## src/rtl/mips32_pkg.sv

```systemverilog
// mips32_pkg: shared constants for the MIPS32 EX-stage mul/div slice.
//   - md_op encodings (MD_MULT..MD_MTLO); 6/7 are no-ops
//   - forwarding select constants (FWD_REG/FWD_MEM/FWD_EX; 11 aliases FWD_REG)
//   - mul/div FSM state encoding
//   - fwd_mux helper shared by the rs/rt operand selects
package mips32_pkg;

  localparam int XLEN  = 32;
  localparam int CNT_W = 5;

  typedef enum logic [2:0] {
    MD_MULT  = 3'd0,
    MD_MULTU = 3'd1,
    MD_DIV   = 3'd2,
    MD_DIVU  = 3'd3,
    MD_MTHI  = 3'd4,
    MD_MTLO  = 3'd5
  } md_op_e;

  localparam logic [1:0] FWD_REG = 2'b00;
  localparam logic [1:0] FWD_MEM = 2'b01;
  localparam logic [1:0] FWD_EX  = 2'b10;

  typedef enum logic [1:0] {
    ST_IDLE = 2'd0,
    ST_MUL  = 2'd1,
    ST_DIV  = 2'd2,
    ST_DZ   = 2'd3
  } md_state_e;

  // 11 is not produced by the forwarding unit; it falls back to the regfile.
  function automatic logic [XLEN-1:0] fwd_mux(input logic [1:0]      sel,
                                              input logic [XLEN-1:0] reg_v,
                                              input logic [XLEN-1:0] ex_v,
                                              input logic [XLEN-1:0] mem_v);
    case (sel)
      FWD_EX:  fwd_mux = ex_v;
      FWD_MEM: fwd_mux = mem_v;
      default: fwd_mux = reg_v;
    endcase
  endfunction

endpackage

```

## src/rtl/ex_muldiv_unit_core.sv

```systemverilog
// muldiv_core: iterative datapath for the EX-stage mul/div unit.
//   clk, rst          clock, synchronous active-high reset
//   start             load operands (magnitudes + result sign flags), clear counter
//   step              perform one iteration
//   is_div, is_signed operation class captured at start
//   a, b              raw operands (multiplicand/multiplier or dividend/divisor)
//   last              counter is at its final iteration (2^CNT_W - 1)
//   res_hi, res_lo    sign-corrected result of the *current* step, valid when
//                     last && step, so the owner can latch it on that edge
// One 2*XLEN work register is shared:
//   MUL: {partial product, remaining multiplier bits} (shift-add, LSB first)
//   DIV: {partial remainder, dividend/quotient bits}  (restoring, MSB first)
module muldiv_core #(
  parameter int XLEN  = 32,
  parameter int CNT_W = 5
) (
  input  logic            clk,
  input  logic            rst,
  input  logic            start,
  input  logic            step,
  input  logic            is_div,
  input  logic            is_signed,
  input  logic [XLEN-1:0] a,
  input  logic [XLEN-1:0] b,
  output logic            last,
  output logic [XLEN-1:0] res_hi,
  output logic [XLEN-1:0] res_lo
);

  logic [2*XLEN-1:0] work, work_nxt, prod_fix;
  logic [XLEN-1:0]   opnd;
  logic [XLEN-1:0]   a_mag, b_mag;
  logic [CNT_W-1:0]  cnt;
  logic              div_q, neg_q, neg_r;
  logic [XLEN:0]     mul_sum, div_trial;

  assign a_mag = (is_signed && a[XLEN-1]) ? (~a + 1'b1) : a;
  assign b_mag = (is_signed && b[XLEN-1]) ? (~b + 1'b1) : b;

  always_ff @(posedge clk) begin
    if (rst) begin
      work  <= '0;
      opnd  <= '0;
      cnt   <= '0;
      div_q <= 1'b0;
      neg_q <= 1'b0;
      neg_r <= 1'b0;
    end else if (start) begin
      work  <= {{XLEN{1'b0}}, (is_div ? a_mag : b_mag)};
      opnd  <= is_div ? b_mag : a_mag;
      cnt   <= '0;
      div_q <= is_div;
      neg_q <= is_signed & (a[XLEN-1] ^ b[XLEN-1]);
      neg_r <= is_signed & a[XLEN-1];
    end else if (step) begin
      work <= work_nxt;
      cnt  <= cnt + 1'b1;
    end
  end

  always_comb begin
    mul_sum   = {1'b0, work[2*XLEN-1:XLEN]} + (work[0] ? {1'b0, opnd} : '0);
    // Remainder is always < divisor, so the MSB of the XLEN+1 bit difference
    // is a clean borrow flag.
    div_trial = {work[2*XLEN-1:XLEN], work[XLEN-1]} - {1'b0, opnd};
    work_nxt  = '0;
    if (!div_q)
      work_nxt = {mul_sum, work[XLEN-1:1]};
    else if (!div_trial[XLEN])
      work_nxt = {div_trial[XLEN-1:0], work[XLEN-2:0], 1'b1};
    else
      work_nxt = {work[2*XLEN-2:0], 1'b0};
  end

  assign last     = (cnt == {CNT_W{1'b1}});
  assign prod_fix = neg_q ? -work_nxt : work_nxt;

  always_comb begin
    if (div_q) begin
      res_lo = neg_q ? -work_nxt[XLEN-1:0]      : work_nxt[XLEN-1:0];
      res_hi = neg_r ? -work_nxt[2*XLEN-1:XLEN] : work_nxt[2*XLEN-1:XLEN];
    end else begin
      res_lo = prod_fix[XLEN-1:0];
      res_hi = prod_fix[2*XLEN-1:XLEN];
    end
  end

endmodule

```

## src/rtl/ex_muldiv_unit.sv

```systemverilog
// ex_muldiv_unit: MIPS32 EX-stage multiply/divide unit, owner of HI/LO.
//   clk, rst                  clock, synchronous active-high reset
//   ForwardA/ForwardB         rs/rt forwarding selects (00 reg, 10 EX/MEM, 01 MEM/WB)
//   id_ex_rs/rt_data          register file operands
//   ex_mem_result             EX/MEM forwarded value
//   mem_wb_result             MEM/WB forwarded value
//   md_valid, md_op           mul/div-class instruction in EX and its opcode
//   ex_flush                  EX instruction is killed (blocks acceptance only)
//   hilo_read                 MFHI/MFLO in EX
//   hi, lo                    architectural HI/LO
//   busy, stall_req           operation in flight / freeze IF-ID-EX
//   div_zero                  one-cycle pulse when a divide by zero retires
// Build option: define MULDIV_FAST_MUL_EN to replace the 32-cycle multiply
// with a single-cycle array multiply (DIV stays iterative).
module ex_muldiv_unit
  import mips32_pkg::*;
#(
  parameter int XLEN  = mips32_pkg::XLEN,
  parameter int CNT_W = mips32_pkg::CNT_W
) (
  input  logic            clk,
  input  logic            rst,
  input  logic [1:0]      ForwardA,
  input  logic [1:0]      ForwardB,
  input  logic [XLEN-1:0] id_ex_rs_data,
  input  logic [XLEN-1:0] id_ex_rt_data,
  input  logic [XLEN-1:0] ex_mem_result,
  input  logic [XLEN-1:0] mem_wb_result,
  input  logic            md_valid,
  input  logic [2:0]      md_op,
  input  logic            ex_flush,
  input  logic            hilo_read,
  output logic [XLEN-1:0] hi,
  output logic [XLEN-1:0] lo,
  output logic            busy,
  output logic            stall_req,
  output logic            div_zero
);

  md_state_e       state, state_nxt;
  logic [XLEN-1:0] op_a, op_b;
  logic            idle, issue, accept_md, accept_mt;
  logic            is_div_op, is_signed_op, md_nop;
  logic            core_last, mul_done, wr_res;
  logic [XLEN-1:0] core_hi, core_lo, res_hi, res_lo;

  assign op_a = fwd_mux(ForwardA, id_ex_rs_data, ex_mem_result, mem_wb_result);
  assign op_b = fwd_mux(ForwardB, id_ex_rt_data, ex_mem_result, mem_wb_result);

  assign idle         = (state == ST_IDLE);
  assign issue        = idle && md_valid && !ex_flush;
  assign accept_md    = issue && !md_op[2];                  // ops 0..3
  assign accept_mt    = issue && (md_op == MD_MTHI || md_op == MD_MTLO);
  assign is_div_op    = md_op[1];
  assign is_signed_op = !md_op[0];
  assign md_nop       = md_op[2] & md_op[1];                 // ops 6,7

  muldiv_core #(.XLEN(XLEN), .CNT_W(CNT_W)) u_core (
    .clk       (clk),
    .rst       (rst),
    .start     (accept_md),
    .step      (state == ST_MUL || state == ST_DIV),
    .is_div    (is_div_op),
    .is_signed (is_signed_op),
    .a         (op_a),
    .b         (op_b),
    .last      (core_last),
    .res_hi    (core_hi),
    .res_lo    (core_lo)
  );

`ifdef MULDIV_FAST_MUL_EN
  // Operands are captured at accept; the product is formed during the single
  // busy cycle. Low 2*XLEN bits of the sign-extended product are exact for
  // both signed and unsigned operands.
  logic [XLEN-1:0]   fa_q, fb_q;
  logic              fs_q;
  logic [2*XLEN-1:0] fa_ext, fb_ext, fast_prod;

  always_ff @(posedge clk) begin
    if (rst) begin
      fa_q <= '0;
      fb_q <= '0;
      fs_q <= 1'b0;
    end else if (accept_md) begin
      fa_q <= op_a;
      fb_q <= op_b;
      fs_q <= is_signed_op;
    end
  end

  assign fa_ext    = {{XLEN{fs_q & fa_q[XLEN-1]}}, fa_q};
  assign fb_ext    = {{XLEN{fs_q & fb_q[XLEN-1]}}, fb_q};
  assign fast_prod = fa_ext * fb_ext;
  assign mul_done  = 1'b1;
  assign res_hi    = (state == ST_MUL) ? fast_prod[2*XLEN-1:XLEN] : core_hi;
  assign res_lo    = (state == ST_MUL) ? fast_prod[XLEN-1:0]      : core_lo;
`else
  assign mul_done  = core_last;
  assign res_hi    = core_hi;
  assign res_lo    = core_lo;
`endif

  always_ff @(posedge clk) begin
    if (rst) state <= ST_IDLE;
    else     state <= state_nxt;
  end

  always_comb begin
    state_nxt = state;
    wr_res    = 1'b0;
    case (state)
      ST_IDLE: begin
        if (accept_md) begin
          if (is_div_op && op_b == '0) state_nxt = ST_DZ;
          else if (is_div_op)          state_nxt = ST_DIV;
          else                         state_nxt = ST_MUL;
        end
      end
      ST_MUL: begin
        if (mul_done) begin
          state_nxt = ST_IDLE;
          wr_res    = 1'b1;
        end
      end
      ST_DIV: begin
        if (core_last) begin
          state_nxt = ST_IDLE;
          wr_res    = 1'b1;
        end
      end
      ST_DZ:   state_nxt = ST_IDLE;
      default: state_nxt = ST_IDLE;
    endcase
  end

  // HI/LO only ever take complete results, so MFHI/MFLO outside busy is safe.
  always_ff @(posedge clk) begin
    if (rst) begin
      hi <= '0;
      lo <= '0;
    end else if (accept_mt) begin
      if (md_op == MD_MTHI) hi <= op_a;
      else                  lo <= op_a;
    end else if (wr_res) begin
      hi <= res_hi;
      lo <= res_lo;
    end
  end

  assign busy      = !idle;
  assign div_zero  = (state == ST_DZ);
  assign stall_req = busy && ((md_valid && !md_nop) || hilo_read);

endmodule

```

## config.mk

```make
export PLATFORM = ihp-sg13g2
export DESIGN_NAME = ex_muldiv_unit
export DESIGN_NICKNAME = d
export VERILOG_FILES = /design/src/rtl/mips32_pkg.sv /design/src/rtl/ex_muldiv_unit_core.sv /design/src/rtl/ex_muldiv_unit.sv
export SDC_FILE = /design/constraint.sdc
export NUM_CORES = 1
export LEC_CHECK = 0
export BUFFER_PORTS_ARGS = -buffer_cell sg13g2_buf_4
export CAP_MARGIN = 0
export CORE_MARGIN = 25
export CORE_UTILIZATION = 55
export CTS_CLUSTER_SIZE = 8
export DETAILED_ROUTE_END_ITERATION = 8
export PLACE_DENSITY = 0.73
export SYNTH_ARGS = -nofsm -noshare
export SYNTH_HDL_FRONTEND = slang
export SYNTH_SLANG_ARGS = --single-unit
```

## constraint.sdc

```tcl
create_clock -name clk -period 6.8 [get_ports clk]
set_input_delay 2.04 -clock clk [delete_from_list [all_inputs] [get_ports clk]]
set_output_delay 2.04 -clock clk [all_outputs]
set_load 0.02 [all_outputs]
```

==> results.rst, run 1 <==
.. list-table::
   :header-rows: 1

   * - Metric
     - Value
   * - Outcome
     - finished with violations
   * - Failing checks
     - max-fanout violations
   * - Final Wtd Congestion
     - ~0.55
   * - Static power due to leakage
     - roughly 1800 nW
   * - Cell seen most often among critical-path stages
     - sg13g2_buf_1
   * - Biggest area contributors in the synthesized netlist
     - sg13g2_dfrbpq_1 (22%), sg13g2_nor2_1 (8.7%), sg13g2_a21oi_1 (8.2%)
   * - Drt drc
     - 0
   * - N_diodes
     - 0
   * - Vias in the first global route
     - around 22,000
   * - HPWL Detailed
     - 83,500 microns
   * - Post-route minimum period
     - 5.15 ns
   * - Length of the first detailed-routing pass in iterations
     - 5
   * - Slowest Stage Delay on Critical Path
     - roughly 0.22 ns
   * - Aggregate global-route resource usage
     - a little over an eighth
   * - Congestion Overflow GR
     - 0
   * - Area enclosed by the die boundary
     - approximately 100,000 sq um
   * - Share of synthesized cell area in and, or, nand and nor gates
     - 32.7%
   * - Power per cell area
     - 80.5 nW/um^2
   * - Initial Util
     - 55.5%
   * - Top library cells by usage in the layout, fill and taps aside
     - sg13g2_nor2_1 (452), sg13g2_a21oi_1 (344), sg13g2_nand2_1 (307)
   * - YS warnings
     - 1
   * - Post-synthesis mux area share
     - 7.10%
   * - Detailed Route WL
     - 99,700 microns
   * - Number of well-tap cells placed
     - 0
   * - TritonCTS clock tree
     - done
   * - Critical path capture point type
     - register
   * - Max capacitance violation total
     - 0
   * - Final standard cell utilization of the core
     - 61.3%
   * - Syn Inst Count
     - 3,191
   * - Count of final hold-check violations
     - 0
   * - Min-Delay Path Class
     - register to register
   * - Synthesized area
     - between 30,000 and 40,000 sq um
   * - Share of the synthesized netlist area taken by xor and xnor gates
     - 7.75%
   * - RSZ-0062 raised after global routing
     - no
   * - Cell type contributing the most total cell area after synthesis
     - sg13g2_dfrbpq_1
   * - Critical Path Source Type
     - primary input
   * - Vias per cell
     - 6.61
   * - Critical path class
     - primary input to register
   * - Post-route worst setup slack
     - around 1.6 ns
   * - Post-route clock skew
     - roughly 0.016 ns
   * - Number of standard-cell rows in the floorplan
     - 69
   * - Placeable core area
     - 68,200 sq um
   * - Number of levels in the clock H-tree
     - 5
   * - Number of synthesized register bits
     - between 150 and 200
   * - Cell-by-cell trace of the critical path
     - buf_4 > buf_1 > buf_1 > buf_1 > buf_1 > buf_1 > buf_1 > buf_1 > buf_1 > buf_1 > nand2b_1 > o21ai_1 > a21oi_1 > and2_1 > buf_1 > buf_1 > and2_1 > xnor2_1 > mux2_1 > nor2_1 > a21oi_1 > nor2_1
   * - Number of pins with negative max-slew slack in the final report
     - 0
   * - X dimension of the die
     - 312 microns
   * - Count of cells resized by post-cts repair
     - 0
   * - Number of max-fanout violations in the final report
     - 1
   * - CTS Hold Buffers Added
     - 0
   * - Wire length per cell after detailed routing
     - 28.6 microns
   * - Post-CTS setup-driven buffer insertion count
     - 0
   * - Actual transition at the worst max-transition pin
     - about 0.57 ns
   * - Worst slack at placement
     - around 1.3 ns
   * - Number of DRC markers in iteration 0
     - 1,751
   * - Worst voltage drop across the vdd grid
     - ~0.0056 V
   * - WHS
     - between 0.2 and 0.3 ns
   * - Final Setup Violations
     - 0
   * - CTS max path bufs
     - 3
   * - Fraction of final layout cells with drive strength greater than 1
     - under 10%
   * - Top-Level Pins
     - 207
   * - CTS Root Cell
     - sg13g2_buf_8
   * - Synthesis-to-layout area growth
     - 10.6%
   * - Unique cell type count in the Yosys netlist
     - 40
   * - Remaining antenna violation count
     - 0
   * - Compound-gate portion of the synthesized area
     - 19.1%
   * - Clock-pin slew on the worst setup and hold paths
     - approximately 0.03 ns
   * - Critical path peak fanout
     - 8
   * - Achievable frequency
     - approximately 190 MHz
   * - Sum of negative setup slack
     - 0 ns
   * - Share of the yosys chip area belonging to registers
     - around 22%
   * - Period Utilization, post-route
     - ~76%
   * - Data arrival time of the critical path
     - 5.41 ns
   * - Net count of the finished layout
     - 3,624
   * - Dominant combinational cell family by area after synthesis
     - simple AND/OR/NAND/NOR gates
   * - CTS Sinks
     - 170
   * - Chip Height
     - about 310 microns
   * - Via count
     - between 20,000 and 25,000
   * - Critical Path Slowest Stage Cell
     - sg13g2_buf_1
   * - Required time worst endpoint
     - about 7.1 ns
   * - Most common library cell in the layout ignoring fill and taps
     - sg13g2_nor2_1
   * - Worst skew pair latency
     - 0.39 ns
   * - First-pass GRT wire length
     - around 150,000 microns
   * - Number of antenna violations at the first check in global routing
     - 0
   * - Input/output buffers
     - 206
   * - Average footprint of a synthesized cell
     - about 12 sq um
   * - Synth top area share
     - between 20% and 30%
   * - Normalized max-slew margin
     - 77.2%
   * - Pin count of the biggest net entering global routing
     - 17
   * - Number of CTS-inserted buffers
     - 49
==> report_power, final <==
| part | switching, mW | total [mW] | internal [mW] |
|---|---|---|---|
| clock network | 0.366 | 1.07 | 0.704 |
| registers | 0.0294 | 1.43 | 1.40 |
| logic | 0.527 | 0.870 | 0.343 |
==> synth_stat cells (all sizes together) <==
library cell,instances
a21o,37
a21oi,348
a221oi,38
a22oi,59
and2,58
and3,25
and4,17
buf,408
dfrbpq,170
dlygate4sd2,1
inv,91
mux2,146
mux4,1
nand2,308
nand2b,132
nand3,61
nand3b,18
nand4,54
nor2,453
nor2b,46
nor3,129
nor4,34
o21ai,263
or2,42
or3,33
or4,16
tiehi,1
xnor2,135
xor2,67
==> cell type report <==
type	instances	area, sq um
fillers	3847	26400
inverters	91	499
flip-flops and latches	170	8330
clock buffers	49	1500
clock inverters	10	54.4
tie cells	170	1230
multi-input cells	2520	25200
repair buffers	482	4990
==> logic make-up after synthesis <==
| logic type | Yosys count |
|---|---|
| muxes | 147 |
| and+or+nand+nor | 1426 |
| xor gates and xnor gates | 202 |
| AOI/OAI and AO/OA | 745 |
| DFF | 170 |
| buffers and inverters | 500 |
| other | 1 |
==> worst paths after layout <==
path | slack, ns | startpoint | depth (start not counted) | end
min reg2reg | 0.30 | hi[21] | 2 | hi[21]
max reg2reg | 2.18 | u_core.opnd[15] | 19 | hi[31]
min | 0.30 | hi[21] | 2 | hi[21]
max | 1.65 | ForwardA[0] | 22 | u_core.opnd[3]
==> metrics by stage <==
step | instances | instance area, sq um | power, mW
2_1_floorplan | 3360 | 39100 | 2.12
3_3_place_gp | 3433 | 40300 | 2.26
3_5_place_dp | 3433 | 40300 | 2.28
4_1_cts | 3492 | 41800 | 3.35
5_1_grt | 3492 | 41800 | 3.50
6_report | 3492 | 41800 | 3.37
==> sequential cells by signal, summed over array words and instances (netlist names) <==
signal,flops
lo,32
u_core.neg_r,1
u_core.work,64
hi,32
u_core.neg_q,1
u_core.cnt,5
state,2
u_core.opnd,32
u_core.div_q,1
==> per-layer routing <==
metal | vias to the layer above | GRT usage [%] | wire (microns)
Metal1 | 11288 | - | -
Metal5 | - | 0 | 272
Metal3 | 1191 | 21.2 | 45200
Metal2 | 10559 | 30.5 | 45700
Metal4 | 45 | 1.34 | 8560
==> critical path: cells and delay by family <==
family | cells | cell delay (ns)
xor gates and xnor gates | 1 | 0.12
and+or+nand+nor | 5 | 0.53
muxes | 1 | 0.14
AOI/OAI and AO/OA | 3 | 0.29
buffers and inverters | 12 | 2.30
No activity file was read; power rests on OpenSTA's default activity.
==> run 2: changes to the inputs <==
Settings changed: PLACE_DENSITY 0.73 to 0.76.
Clock period 6.8 ns to 4.45 ns, I/O delays scaled along.
==> run 2 against run 1 <==
  * The flow still finishes with violations (max-fanout violations)
  * Cell count up 0.89%
  * Sequential power up 52%
  * Die area is the same
  * Worst setup slack got worse by 1.3 ns
  * Via count is 1.4% higher
  * First-iteration DRC count increased by 15%
  * Flip-flop and latch count is the same
  * Combinational power is 57% higher
  * Critical endpoint is now hi[31]
  * Largest cell class unchanged
  * Largest power group unchanged
==> results.rst, run 2 (same netlist as run 1, synthesis figures left out) <==
.. list-table::
   :header-rows: 1

   * - Metric
     - Value
   * - Outcome
     - finished with violations (unchanged)
   * - Failing checks
     - max-fanout violations (unchanged)
   * - Final Total Pwr
     - 5.18 mW (was 3.37 mW)
   * - Final Setup Violations
     - 0 (unchanged)
   * - Top library cells by usage in the layout, fill and taps aside
     - sg13g2_nor2_1 (452), sg13g2_a21oi_1 (344), sg13g2_nand2_1 (307) (unchanged)
   * - Cell family contributing the most delay on the critical path
     - simple AND/OR/NAND/NOR gates (was buffers and inverters)
   * - Count of final hold-check violations
     - 0 (unchanged)
   * - RSZ-0062 raised after global routing
     - no (unchanged)
   * - Post-route minimum period
     - between 4 and 5 ns
   * - CTS Hold Buffers Added
     - 0 (unchanged)
   * - Multi-input gate area in the final layout
     - 25,200 sq um (unchanged)
   * - Number of max-fanout violations in the final report
     - 1 (unchanged)
   * - Number of standard-cell rows in the floorplan
     - 69 (unchanged)
   * - CTS Root Cell
     - sg13g2_buf_8 (unchanged)
   * - Routed length on Metal2
     - 45,600 microns (was 45,700 microns)
   * - Final standard cell area without fillers
     - 42,100 sq um (was 41,800 sq um)
   * - Max capacitance violation total
     - 0 (unchanged)
   * - Register with the most flip-flops
     - u_core.work (unchanged)
   * - Critical path peak fanout
     - 8 (unchanged)
   * - Worst skew pair latency
     - 0.38 ns (was 0.39 ns)
   * - Congestion Overflow GR
     - 0 (unchanged)
   * - Count of cells resized by post-cts repair
     - 0 (unchanged)
   * - Number of cell instances on the worst register-to-register path
     - 16 (was 19)
   * - N_diodes
     - 0 (unchanged)
   * - Period Utilization, post-route
     - about nine tenths
   * - Net count of the finished layout
     - 3,655 (was 3,624)
   * - Wire length per cell after detailed routing
     - 28.4 microns (was 28.6 microns)
   * - Power share of the combinational group
     - 26.3% (was 25.8%)
   * - Critical Path Slowest Stage Cell
     - sg13g2_nor3_2 (was sg13g2_buf_1)
   * - Clock-pin slew on the worst setup and hold paths
     - 0.03 ns (about the same)
   * - Input/output buffers
     - 206 (unchanged)
   * - Fraction of final layout cells with drive strength greater than 1
     - 8.63% (was 8.25%)
   * - Normalized max-slew margin
     - 80.9% (was 77.2%)
   * - Worst-case register-to-register setup slack
     - 0.39 ns (was 2.18 ns)
   * - X dimension of the die
     - 312 microns (unchanged)
   * - Sequential power share
     - 42.1% (was 42.4%)
   * - Number of DRC markers in iteration 0
     - 2,019 (was 1,751)
   * - Number of well-tap cells placed
     - 0 (unchanged)
   * - Destination of the worst hold path
     - hi[9] (was hi[21])
   * - Proportion of total power due to net switching
     - 27.5% (was 27.4%)
   * - Routed length on Metal3
     - 44,900 microns (was 45,200 microns)
   * - Detailed Route WL
     - 99,900 microns (was 99,700 microns)
   * - Achievable frequency
     - roughly 250 MHz
   * - Static power due to leakage
     - 1840 nW (about the same)
   * - Data arrival time of the critical path
     - 4.28 ns (was 5.41 ns)
   * - Number of antenna violations at the first check in global routing
     - 0 (unchanged)
   * - Worst voltage drop across the vdd grid
     - 0.00505 V (was 0.00563 V)
   * - Critical Path Source Type
     - register (was primary input)
   * - Final Wtd Congestion
     - 0.567 (was 0.552)
   * - WL Metal4
     - 9170 microns (was 8560 microns)
   * - Critical path class
     - register to register (was primary input to register)
   * - Vias in the first global route
     - 21,734 (was 21,989)
   * - Pin count of the biggest net entering global routing
     - 17 (unchanged)
   * - Post-route clock skew
     - 0.00810 ns (was 0.0158 ns)
   * - Post-CTS setup-driven buffer insertion count
     - 0 (unchanged)
   * - Via count
     - 23,404 (was 23,083)
   * - Chip Height
     - 312 microns (unchanged)
   * - Slowest Stage Delay on Critical Path
     - 0.47 ns (was 0.22 ns)
   * - Number of levels in the clock H-tree
     - 5 (unchanged)
   * - Largest register FFs
     - 64 (unchanged)
   * - Top-Level Pins
     - 207 (unchanged)
   * - Length of the first detailed-routing pass in iterations
     - 5 (unchanged)
   * - Critical path buffer and inverter count
     - 1 (was 12)
   * - Internal power
     - 3.75 mW (was 2.44 mW)
   * - Sum of negative setup slack
     - 0 ns (unchanged)
   * - Most common library cell in the layout ignoring fill and taps
     - sg13g2_nor2_1 (unchanged)
   * - Worst slack at placement
     - 0.156 ns (was 1.31 ns)
   * - Switching power of the nets
     - 1.43 mW (was 0.922 mW)
   * - Vias per cell
     - 6.64 (was 6.61)
   * - Number of CTS-inserted buffers
     - 49 (unchanged)
   * - Placeable core area
     - 68,200 sq um (unchanged)
   * - Drt drc
     - 0 (unchanged)
   * - Endpoint of the worst-slack reg-to-reg timing path
     - hi[31] (unchanged)
   * - Worst hold path depth
     - 2 (unchanged)
   * - Placed cell area
     - 40,500 sq um (was 40,300 sq um)
   * - Actual transition at the worst max-transition pin
     - 0.479 ns (was 0.572 ns)
   * - Hold Crit Start
     - hi[9] (was hi[21])
   * - Post-route worst setup slack
     - 0.391 ns (was 1.65 ns)
   * - Number of pins with negative max-slew slack in the final report
     - 0 (unchanged)
   * - First-pass GRT wire length
     - 150,000 microns (was 151,000 microns)
   * - Clock network power share
     - 31.6% (was 31.8%)
   * - Aggregate global-route resource usage
     - 12.9% (was 13.0%)
   * - Cell-by-cell trace of the critical path
     - nor2b_2 > nor4_2 > nand4_1 > and2_1 > a22oi_1 > nand4_1 > nor3_2 > a21o_1 > nand3_1 > nor4_2 > nand2_1 > or4_1 > nor4_1 > buf_1 > mux2_1 > nor4_1 (was buf_4 > buf_1 > buf_1 > buf_1 > buf_1 > buf_1 > buf_1 > buf_1 > buf_1 > buf_1 > nand2b_1 > o21ai_1 > a21oi_1 > and2_1 > buf_1 > buf_1 > and2_1 > xnor2_1 > mux2_1 > nor2_1 > a21oi_1 > nor2_1)
   * - Number of standard cells in the final layout excluding fillers
     - 3,523 (was 3,492)
   * - CTS max path bufs
     - 3 (unchanged)
   * - Required time worst endpoint
     - 4.67 ns (was 7.06 ns)
   * - Worst r2r src
     - u_core.opnd[15] (unchanged)
   * - Sequential Area
     - 8330 sq um (unchanged)
   * - Power per cell area
     - 123 nW/um^2 (was 80.5 nW/um^2)
   * - Min-Delay Path Class
     - register to register (unchanged)
   * - Critical path capture point type
     - register (unchanged)
   * - Area enclosed by the die boundary
     - 97,500 sq um (unchanged)
   * - WHS
     - 0.299 ns (was 0.295 ns)
   * - Remaining antenna violation count
     - 0 (unchanged)
   * - Synthesis-to-layout area growth
     - 11.3% (was 10.6%)
   * - HPWL Detailed
     - 83,700 microns (was 83,500 microns)
   * - Initial Util
     - 55.5% (unchanged)
   * - Total instance count after detailed placement
     - 3,464 (was 3,433)
   * - CTS Sinks
     - 170 (unchanged)
   * - Fillers
     - 3,801 (was 3,847)
   * - TritonCTS clock tree
     - done (unchanged)
   * - Final standard cell utilization of the core
     - 61.7% (was 61.3%)
[run 2: area by class of cell]
cell class / instances / share of cell area [%]
multi-input cells: 2520 / 59.9
flip-flops and latches: 170 / 19.8
repair buffers: 513 / 12.5
clock buffers: 49 / 3.57
tie cells: 170 / 2.93
inverters: 91 / 1.18
clock inverters: 10 / 0.129
[run 2: power groups by stage]
| stage | clock (mW) | sequential (mW) | combinational [mW] |
|---|---|---|---|
| floorplan | 0 | 2.17 | 1.07 |
| global placement | 0 | 2.20 | 1.29 |
| detailed placement | 0 | 2.20 | 1.32 |
| CTS | 1.63 | 2.18 | 1.33 |
| global route | 1.71 | 2.19 | 1.47 |
| finish | 1.64 | 2.18 | 1.37 |
[run 2: worst reg2reg max path, stage by stage, from the launching register on]
cell,delay (ns)
sg13g2_dfrbpq_1,0.35
sg13g2_nor2b_2,0.12
sg13g2_nor4_2,0.23
sg13g2_nand4_1,0.29
sg13g2_and2_1,0.15
sg13g2_a22oi_1,0.10
sg13g2_nand4_1,0.40
sg13g2_nor3_2,0.47
sg13g2_a21o_1,0.21
sg13g2_nand3_1,0.26
sg13g2_nor4_2,0.28
sg13g2_nand2_1,0.21
sg13g2_or4_1,0.27
sg13g2_nor4_1,0.12
sg13g2_buf_1,0.11
sg13g2_mux2_1,0.16
sg13g2_nor4_1,0.16
[run 2: how the worst max path moves through the flow]
stage               startpoint         endpoint  depth (start not counted)
6_report       u_core.opnd[15]           hi[31]                         16
5_1_grt        u_core.opnd[15]           hi[17]                         18
4_1_cts        u_core.opnd[15]           hi[31]                         17
3_5_place_dp       ForwardB[0]  u_core.work[31]                         21
3_3_place_gp       ForwardB[0]  u_core.work[31]                         21
2_1_floorplan      ForwardA[0]  u_core.work[31]                         22
[run 2: routing by layer]
metal   vias up  global-route usage, %  part of all wire [%]
Metal1    11357                      -                     -
Metal2    10692                   30.4                    46
Metal3     1323                   20.9                    45
Metal4       32                   1.46                   9.2
Metal5        -                 0.0315                  0.25
==> run 3: changes to the inputs <==
Settings changed: ABC_AREA set to 1, PLACE_DENSITY 0.76 to 0.78.
==> run 3 against run 2 <==
  * The flow still finishes with violations (max-fanout violations)
  * Wire length fell by 9.5%
  * Non-clock buffer count is 26 higher
  * Utilization rose by 3.8 points
  * Critical endpoint is now hi[24]
  * Global-route usage grew 0.83 points
  * First-iteration DRC count up 15%
  * Power up 2.0%
  * Worst setup slack got worse by 0.32 ns
  * Die area is 15% lower
==> results.rst, run 3 <==
.. list-table::
   :header-rows: 1

   * - Metric
     - Value
   * - Chip Height
     - 288 microns (was 312 microns)
   * - Number of CTS-inserted buffers
     - 49 (unchanged)
   * - Worst Setup EP
     - hi[24] (was hi[31])
   * - Number of antenna violations at the first check in global routing
     - 0 (unchanged)
   * - Remaining antenna violation count
     - 0 (unchanged)
   * - HPWL Detailed
     - 74,500 microns (was 83,700 microns)
   * - Achievable frequency
     - 228 MHz (was 246 MHz)
   * - Net count of the finished layout
     - 3,258 (was 3,655)
   * - Sum of negative setup slack
     - 0 ns (unchanged)
   * - Cell type contributing the most total cell area after synthesis
     - sg13g2_dfrbpq_1 (unchanged)
   * - WL Metal4
     - 11,700 microns (was 9170 microns)
   * - Vias in the first global route
     - 18,456 (was 21,734)
   * - Static power due to leakage
     - 1400 nW (was 1840 nW)
   * - Top-Level Pins
     - 207 (unchanged)
   * - Average footprint of a synthesized cell
     - 12.1 sq um (was 11.9 sq um)
   * - Worst Setup SP
     - u_core.work[32] (was u_core.opnd[15])
   * - Area enclosed by the die boundary
     - 82,800 sq um (was 97,500 sq um)
   * - Clock-pin slew on the worst setup and hold paths
     - 0.03 ns (about the same)
   * - Syn Inst Count
     - 2,561 (was 3,191)
   * - Failing checks
     - max-fanout violations (unchanged)
   * - Period Utilization, post-route
     - 98.5% (was 91.2%)
   * - Cell family contributing the most delay on the critical path
     - buffers and inverters (was simple AND/OR/NAND/NOR gates)
   * - Max capacitance violation total
     - 0 (unchanged)
   * - TritonCTS clock tree
     - done (unchanged)
   * - Critical path buffer and inverter count
     - 36 (was 1)
   * - Post-route minimum period
     - 4.38 ns (was 4.06 ns)
   * - CTS Sinks
     - 170 (unchanged)
   * - Most common library cell in the layout ignoring fill and taps
     - sg13g2_nor2_1 (unchanged)
   * - Critical path class
     - register to register (unchanged)
   * - Synthesis-to-layout area growth
     - 17.1% (was 11.3%)
   * - Normalized max-slew margin
     - 80.2% (was 80.9%)
   * - Final standard cell utilization of the core
     - 65.5% (was 61.7%)
   * - Via count
     - 20,248 (was 23,404)
   * - Min-Delay Path Class
     - register to register (unchanged)
   * - Worst-case register-to-register setup slack
     - 0.07 ns (was 0.39 ns)
   * - Vias per cell
     - 6.48 (was 6.64)
   * - Share of the yosys chip area belonging to registers
     - 26.8% (was 22.0%)
   * - Cell with the most instances after synthesis
     - sg13g2_nor2_1 (unchanged)
   * - Number of pins with negative max-slew slack in the final report
     - 0 (unchanged)
   * - Number of synthesized register bits
     - 170 (unchanged)
   * - Top library cells by usage in the layout, fill and taps aside
     - sg13g2_nor2_1 (363), sg13g2_buf_1 (315), sg13g2_a21oi_1 (293) (was sg13g2_nor2_1 (452), sg13g2_a21oi_1 (344), sg13g2_nand2_1 (307))
   * - First-pass GRT wire length
     - 131,000 microns (was 150,000 microns)
   * - CTS max path bufs
     - 3 (unchanged)
   * - Final Wtd Congestion
     - 0.604 (was 0.567)
   * - Aggregate global-route resource usage
     - 13.8% (was 12.9%)
   * - Pin count of the biggest net entering global routing
     - 17 (unchanged)
   * - Worst voltage drop across the vdd grid
     - 0.00400 V (was 0.00505 V)
   * - Placeable core area
     - 55,600 sq um (was 68,200 sq um)
   * - Detailed Route WL
     - 90,400 microns (was 99,900 microns)
   * - Required time worst endpoint
     - 4.70 ns (was 4.67 ns)
   * - Number of cell instances on the worst register-to-register path
     - 51 (was 16)
   * - Final Total Pwr
     - 5.28 mW (was 5.18 mW)
   * - Top cell types by occurrence after synthesis
     - sg13g2_nor2_1 (370), sg13g2_a21oi_1 (294), sg13g2_nand2_1 (258), sg13g2_o21ai_1 (256), sg13g2_inv_1 (245) (was sg13g2_nor2_1 (452), sg13g2_a21oi_1 (344), sg13g2_nand2_1 (307), sg13g2_o21ai_1 (263), sg13g2_buf_1 (250))
   * - Drt drc
     - 0 (unchanged)
   * - Final Setup Violations
     - 0 (unchanged)
   * - Power per cell area
     - 145 nW/um^2 (was 123 nW/um^2)
   * - Flip-flop cell with the highest count after synthesis
     - sg13g2_dfrbpq_1 (unchanged)
   * - Number of max-fanout violations in the final report
     - 1 (unchanged)
   * - Number of well-tap cells placed
     - 0 (unchanged)
   * - Critical path peak fanout
     - 4 (was 8)
   * - Register with the most flip-flops
     - u_core.work (unchanged)
   * - Cell seen most often among critical-path stages
     - sg13g2_buf_1
   * - YS warnings
     - 1 (unchanged)
   * - Critical Path Source Type
     - register (unchanged)
   * - Data arrival time of the critical path
     - 4.63 ns (was 4.28 ns)
   * - Cell depth of the worst setup path
     - 51 (was 16)
   * - Endpoint of the worst-slack reg-to-reg timing path
     - hi[24] (was hi[31])
   * - Input/output buffers
     - 206 (unchanged)
   * - X dimension of the die
     - 288 microns (was 312 microns)
   * - Routed length on Metal3
     - 35,500 microns (was 44,900 microns)
   * - Count of final hold-check violations
     - 0 (unchanged)
   * - Synthesized area
     - 31,100 sq um (was 37,800 sq um)
   * - Initial Util
     - 56.0% (was 55.5%)
   * - Worst r2r src
     - u_core.work[32] (was u_core.opnd[15])
   * - Critical Path Slowest Stage Cell
     - sg13g2_dfrbpq_2 (was sg13g2_nor3_2)
   * - Slowest Stage Delay on Critical Path
     - 0.22 ns (was 0.47 ns)
   * - Number of levels in the clock H-tree
     - 5 (unchanged)
   * - Biggest area contributors in the synthesized netlist
     - sg13g2_dfrbpq_1 (27%), sg13g2_nor2_1 (8.6%), sg13g2_a21oi_1 (8.6%) (was sg13g2_dfrbpq_1 (22%), sg13g2_nor2_1 (8.7%), sg13g2_a21oi_1 (8.2%))
   * - Actual transition at the worst max-transition pin
     - 0.497 ns (was 0.479 ns)
   * - Length of the first detailed-routing pass in iterations
     - 5 (unchanged)
   * - Largest register FFs
     - 64 (unchanged)
   * - Outcome
     - finished with violations (unchanged)
   * - Routed length on Metal2
     - 42,900 microns (was 45,600 microns)
   * - N_diodes
     - 0 (unchanged)
   * - Unique cell type count in the Yosys netlist
     - 38 (was 40)
   * - Post-route clock skew
     - 0.0156 ns (was 0.00810 ns)
   * - Number of DRC markers in iteration 0
     - 2,316 (was 2,019)
   * - Wire length per cell after detailed routing
     - 28.9 microns (was 28.4 microns)
   * - Congestion Overflow GR
     - 0 (unchanged)
   * - Fraction of final layout cells with drive strength greater than 1
     - 15.6% (was 8.63%)
   * - Worst skew pair latency
     - 0.38 ns (about the same)
   * - Number of standard-cell rows in the floorplan
     - 62 (was 69)
   * - CTS Root Cell
     - sg13g2_buf_8 (unchanged)
   * - Critical path capture point type
     - register (unchanged)
   * - Synth top area share
     - 26.8% (was 22.0%)
   * - Hold Crit Start
     - u_core.opnd[16] (was hi[9])
## run 3: changes by cell type in the layout (fill, tap and decap cells not counted), sizes merged, moves of 36 or more
| cell | before | now |
|---|---|---|
| inv | 101 | 286 |
| mux2 | 146 | 0 |
| nand2b | 132 | 45 |
| nor3 | 129 | 56 |
| nor2 | 453 | 385 |
| a221oi | 38 | 102 |
| nand3 | 61 | 124 |
| xnor2 | 135 | 76 |
| and2 | 58 | 5 |
| nand4 | 54 | 8 |
| a21oi | 348 | 308 |
| or2 | 42 | 2 |
| xor2 | 67 | 31 |
## run 3: cell families (layout without fill, tap and decap cells)
kind of cell,Yosys count,after routing,share of synthesized area (%)
AOI/OAI and AO/OA,725,725,23.7
xor gates and xnor gates,107,107,5.00
buffers and inverters,478,874,15.1
DFF,170,170,26.8
other,1,170,0.0233
and+or+nand+nor,1080,1080,29.4
## run 3: final cells by class
type | instances | area (sq um)
repair buffers | 539 | 5500
flip-flops and latches | 170 | 8340
tie cells | 170 | 1230
clock buffers | 49 | 1500
multi-input cells | 1912 | 18100
clock inverters | 10 | 54.4
inverters | 276 | 1630
fillers | 3007 | 19200
## run 3: worst min-delay path by stage
stage / end / slack (ns) / depth (start not counted)
2_1_floorplan: u_core.cnt[2] / 0.29 / 2
4_1_cts: u_core.opnd[16] / 0.32 / 2
3_5_place_dp: u_core.cnt[2] / 0.31 / 2
5_1_grt: u_core.work[2] / 0.33 / 2
6_report: u_core.opnd[16] / 0.31 / 2
3_3_place_gp: u_core.cnt[2] / 0.30 / 2
## run 3: power by group
group	internal, mW	switching [mW]	total (mW)
clock	1.07	0.552	1.63
sequential	2.16	0.0501	2.21
combinational	0.539	0.904	1.44
## run 3: repair_timing
action	in CTS	in global routing
setup buffers	0	101
hold buffers	0	0
setup endpoints to repair	0	40
resized for setup	0	41
## run 3: layer usage
metal	track usage (%)	part of all wire [%]	up-vias
Metal1	-	-	9588
Metal2	34.8	47	9134
Metal3	19.7	39	1481
Metal4	2.35	13	45
Metal5	0	0.35	-
## run 3: worst reg2reg max path: cells and delay by family, from the launching register on
family | cells | stage delay, ns
xor gates and xnor gates | 1 | 0.07
and+or+nand+nor | 10 | 0.86
DFF | 1 | 0.22
buffers and inverters | 36 | 2.75
AOI/OAI and AO/OA | 4 | 0.38
## run 3: stage by stage
stage	setup WS (ns)	instances	hold slack, ns	area [sq um]
detailed placement	-0.117	2966	0.307	33900
global route	-0.113	3126	0.334	36400
finish	0.0689	3126	0.315	36400
CTS	0.0342	3025	0.317	35500
floorplan	0.235	2730	0.285	32300
global placement	0.0417	2966	0.297	33900
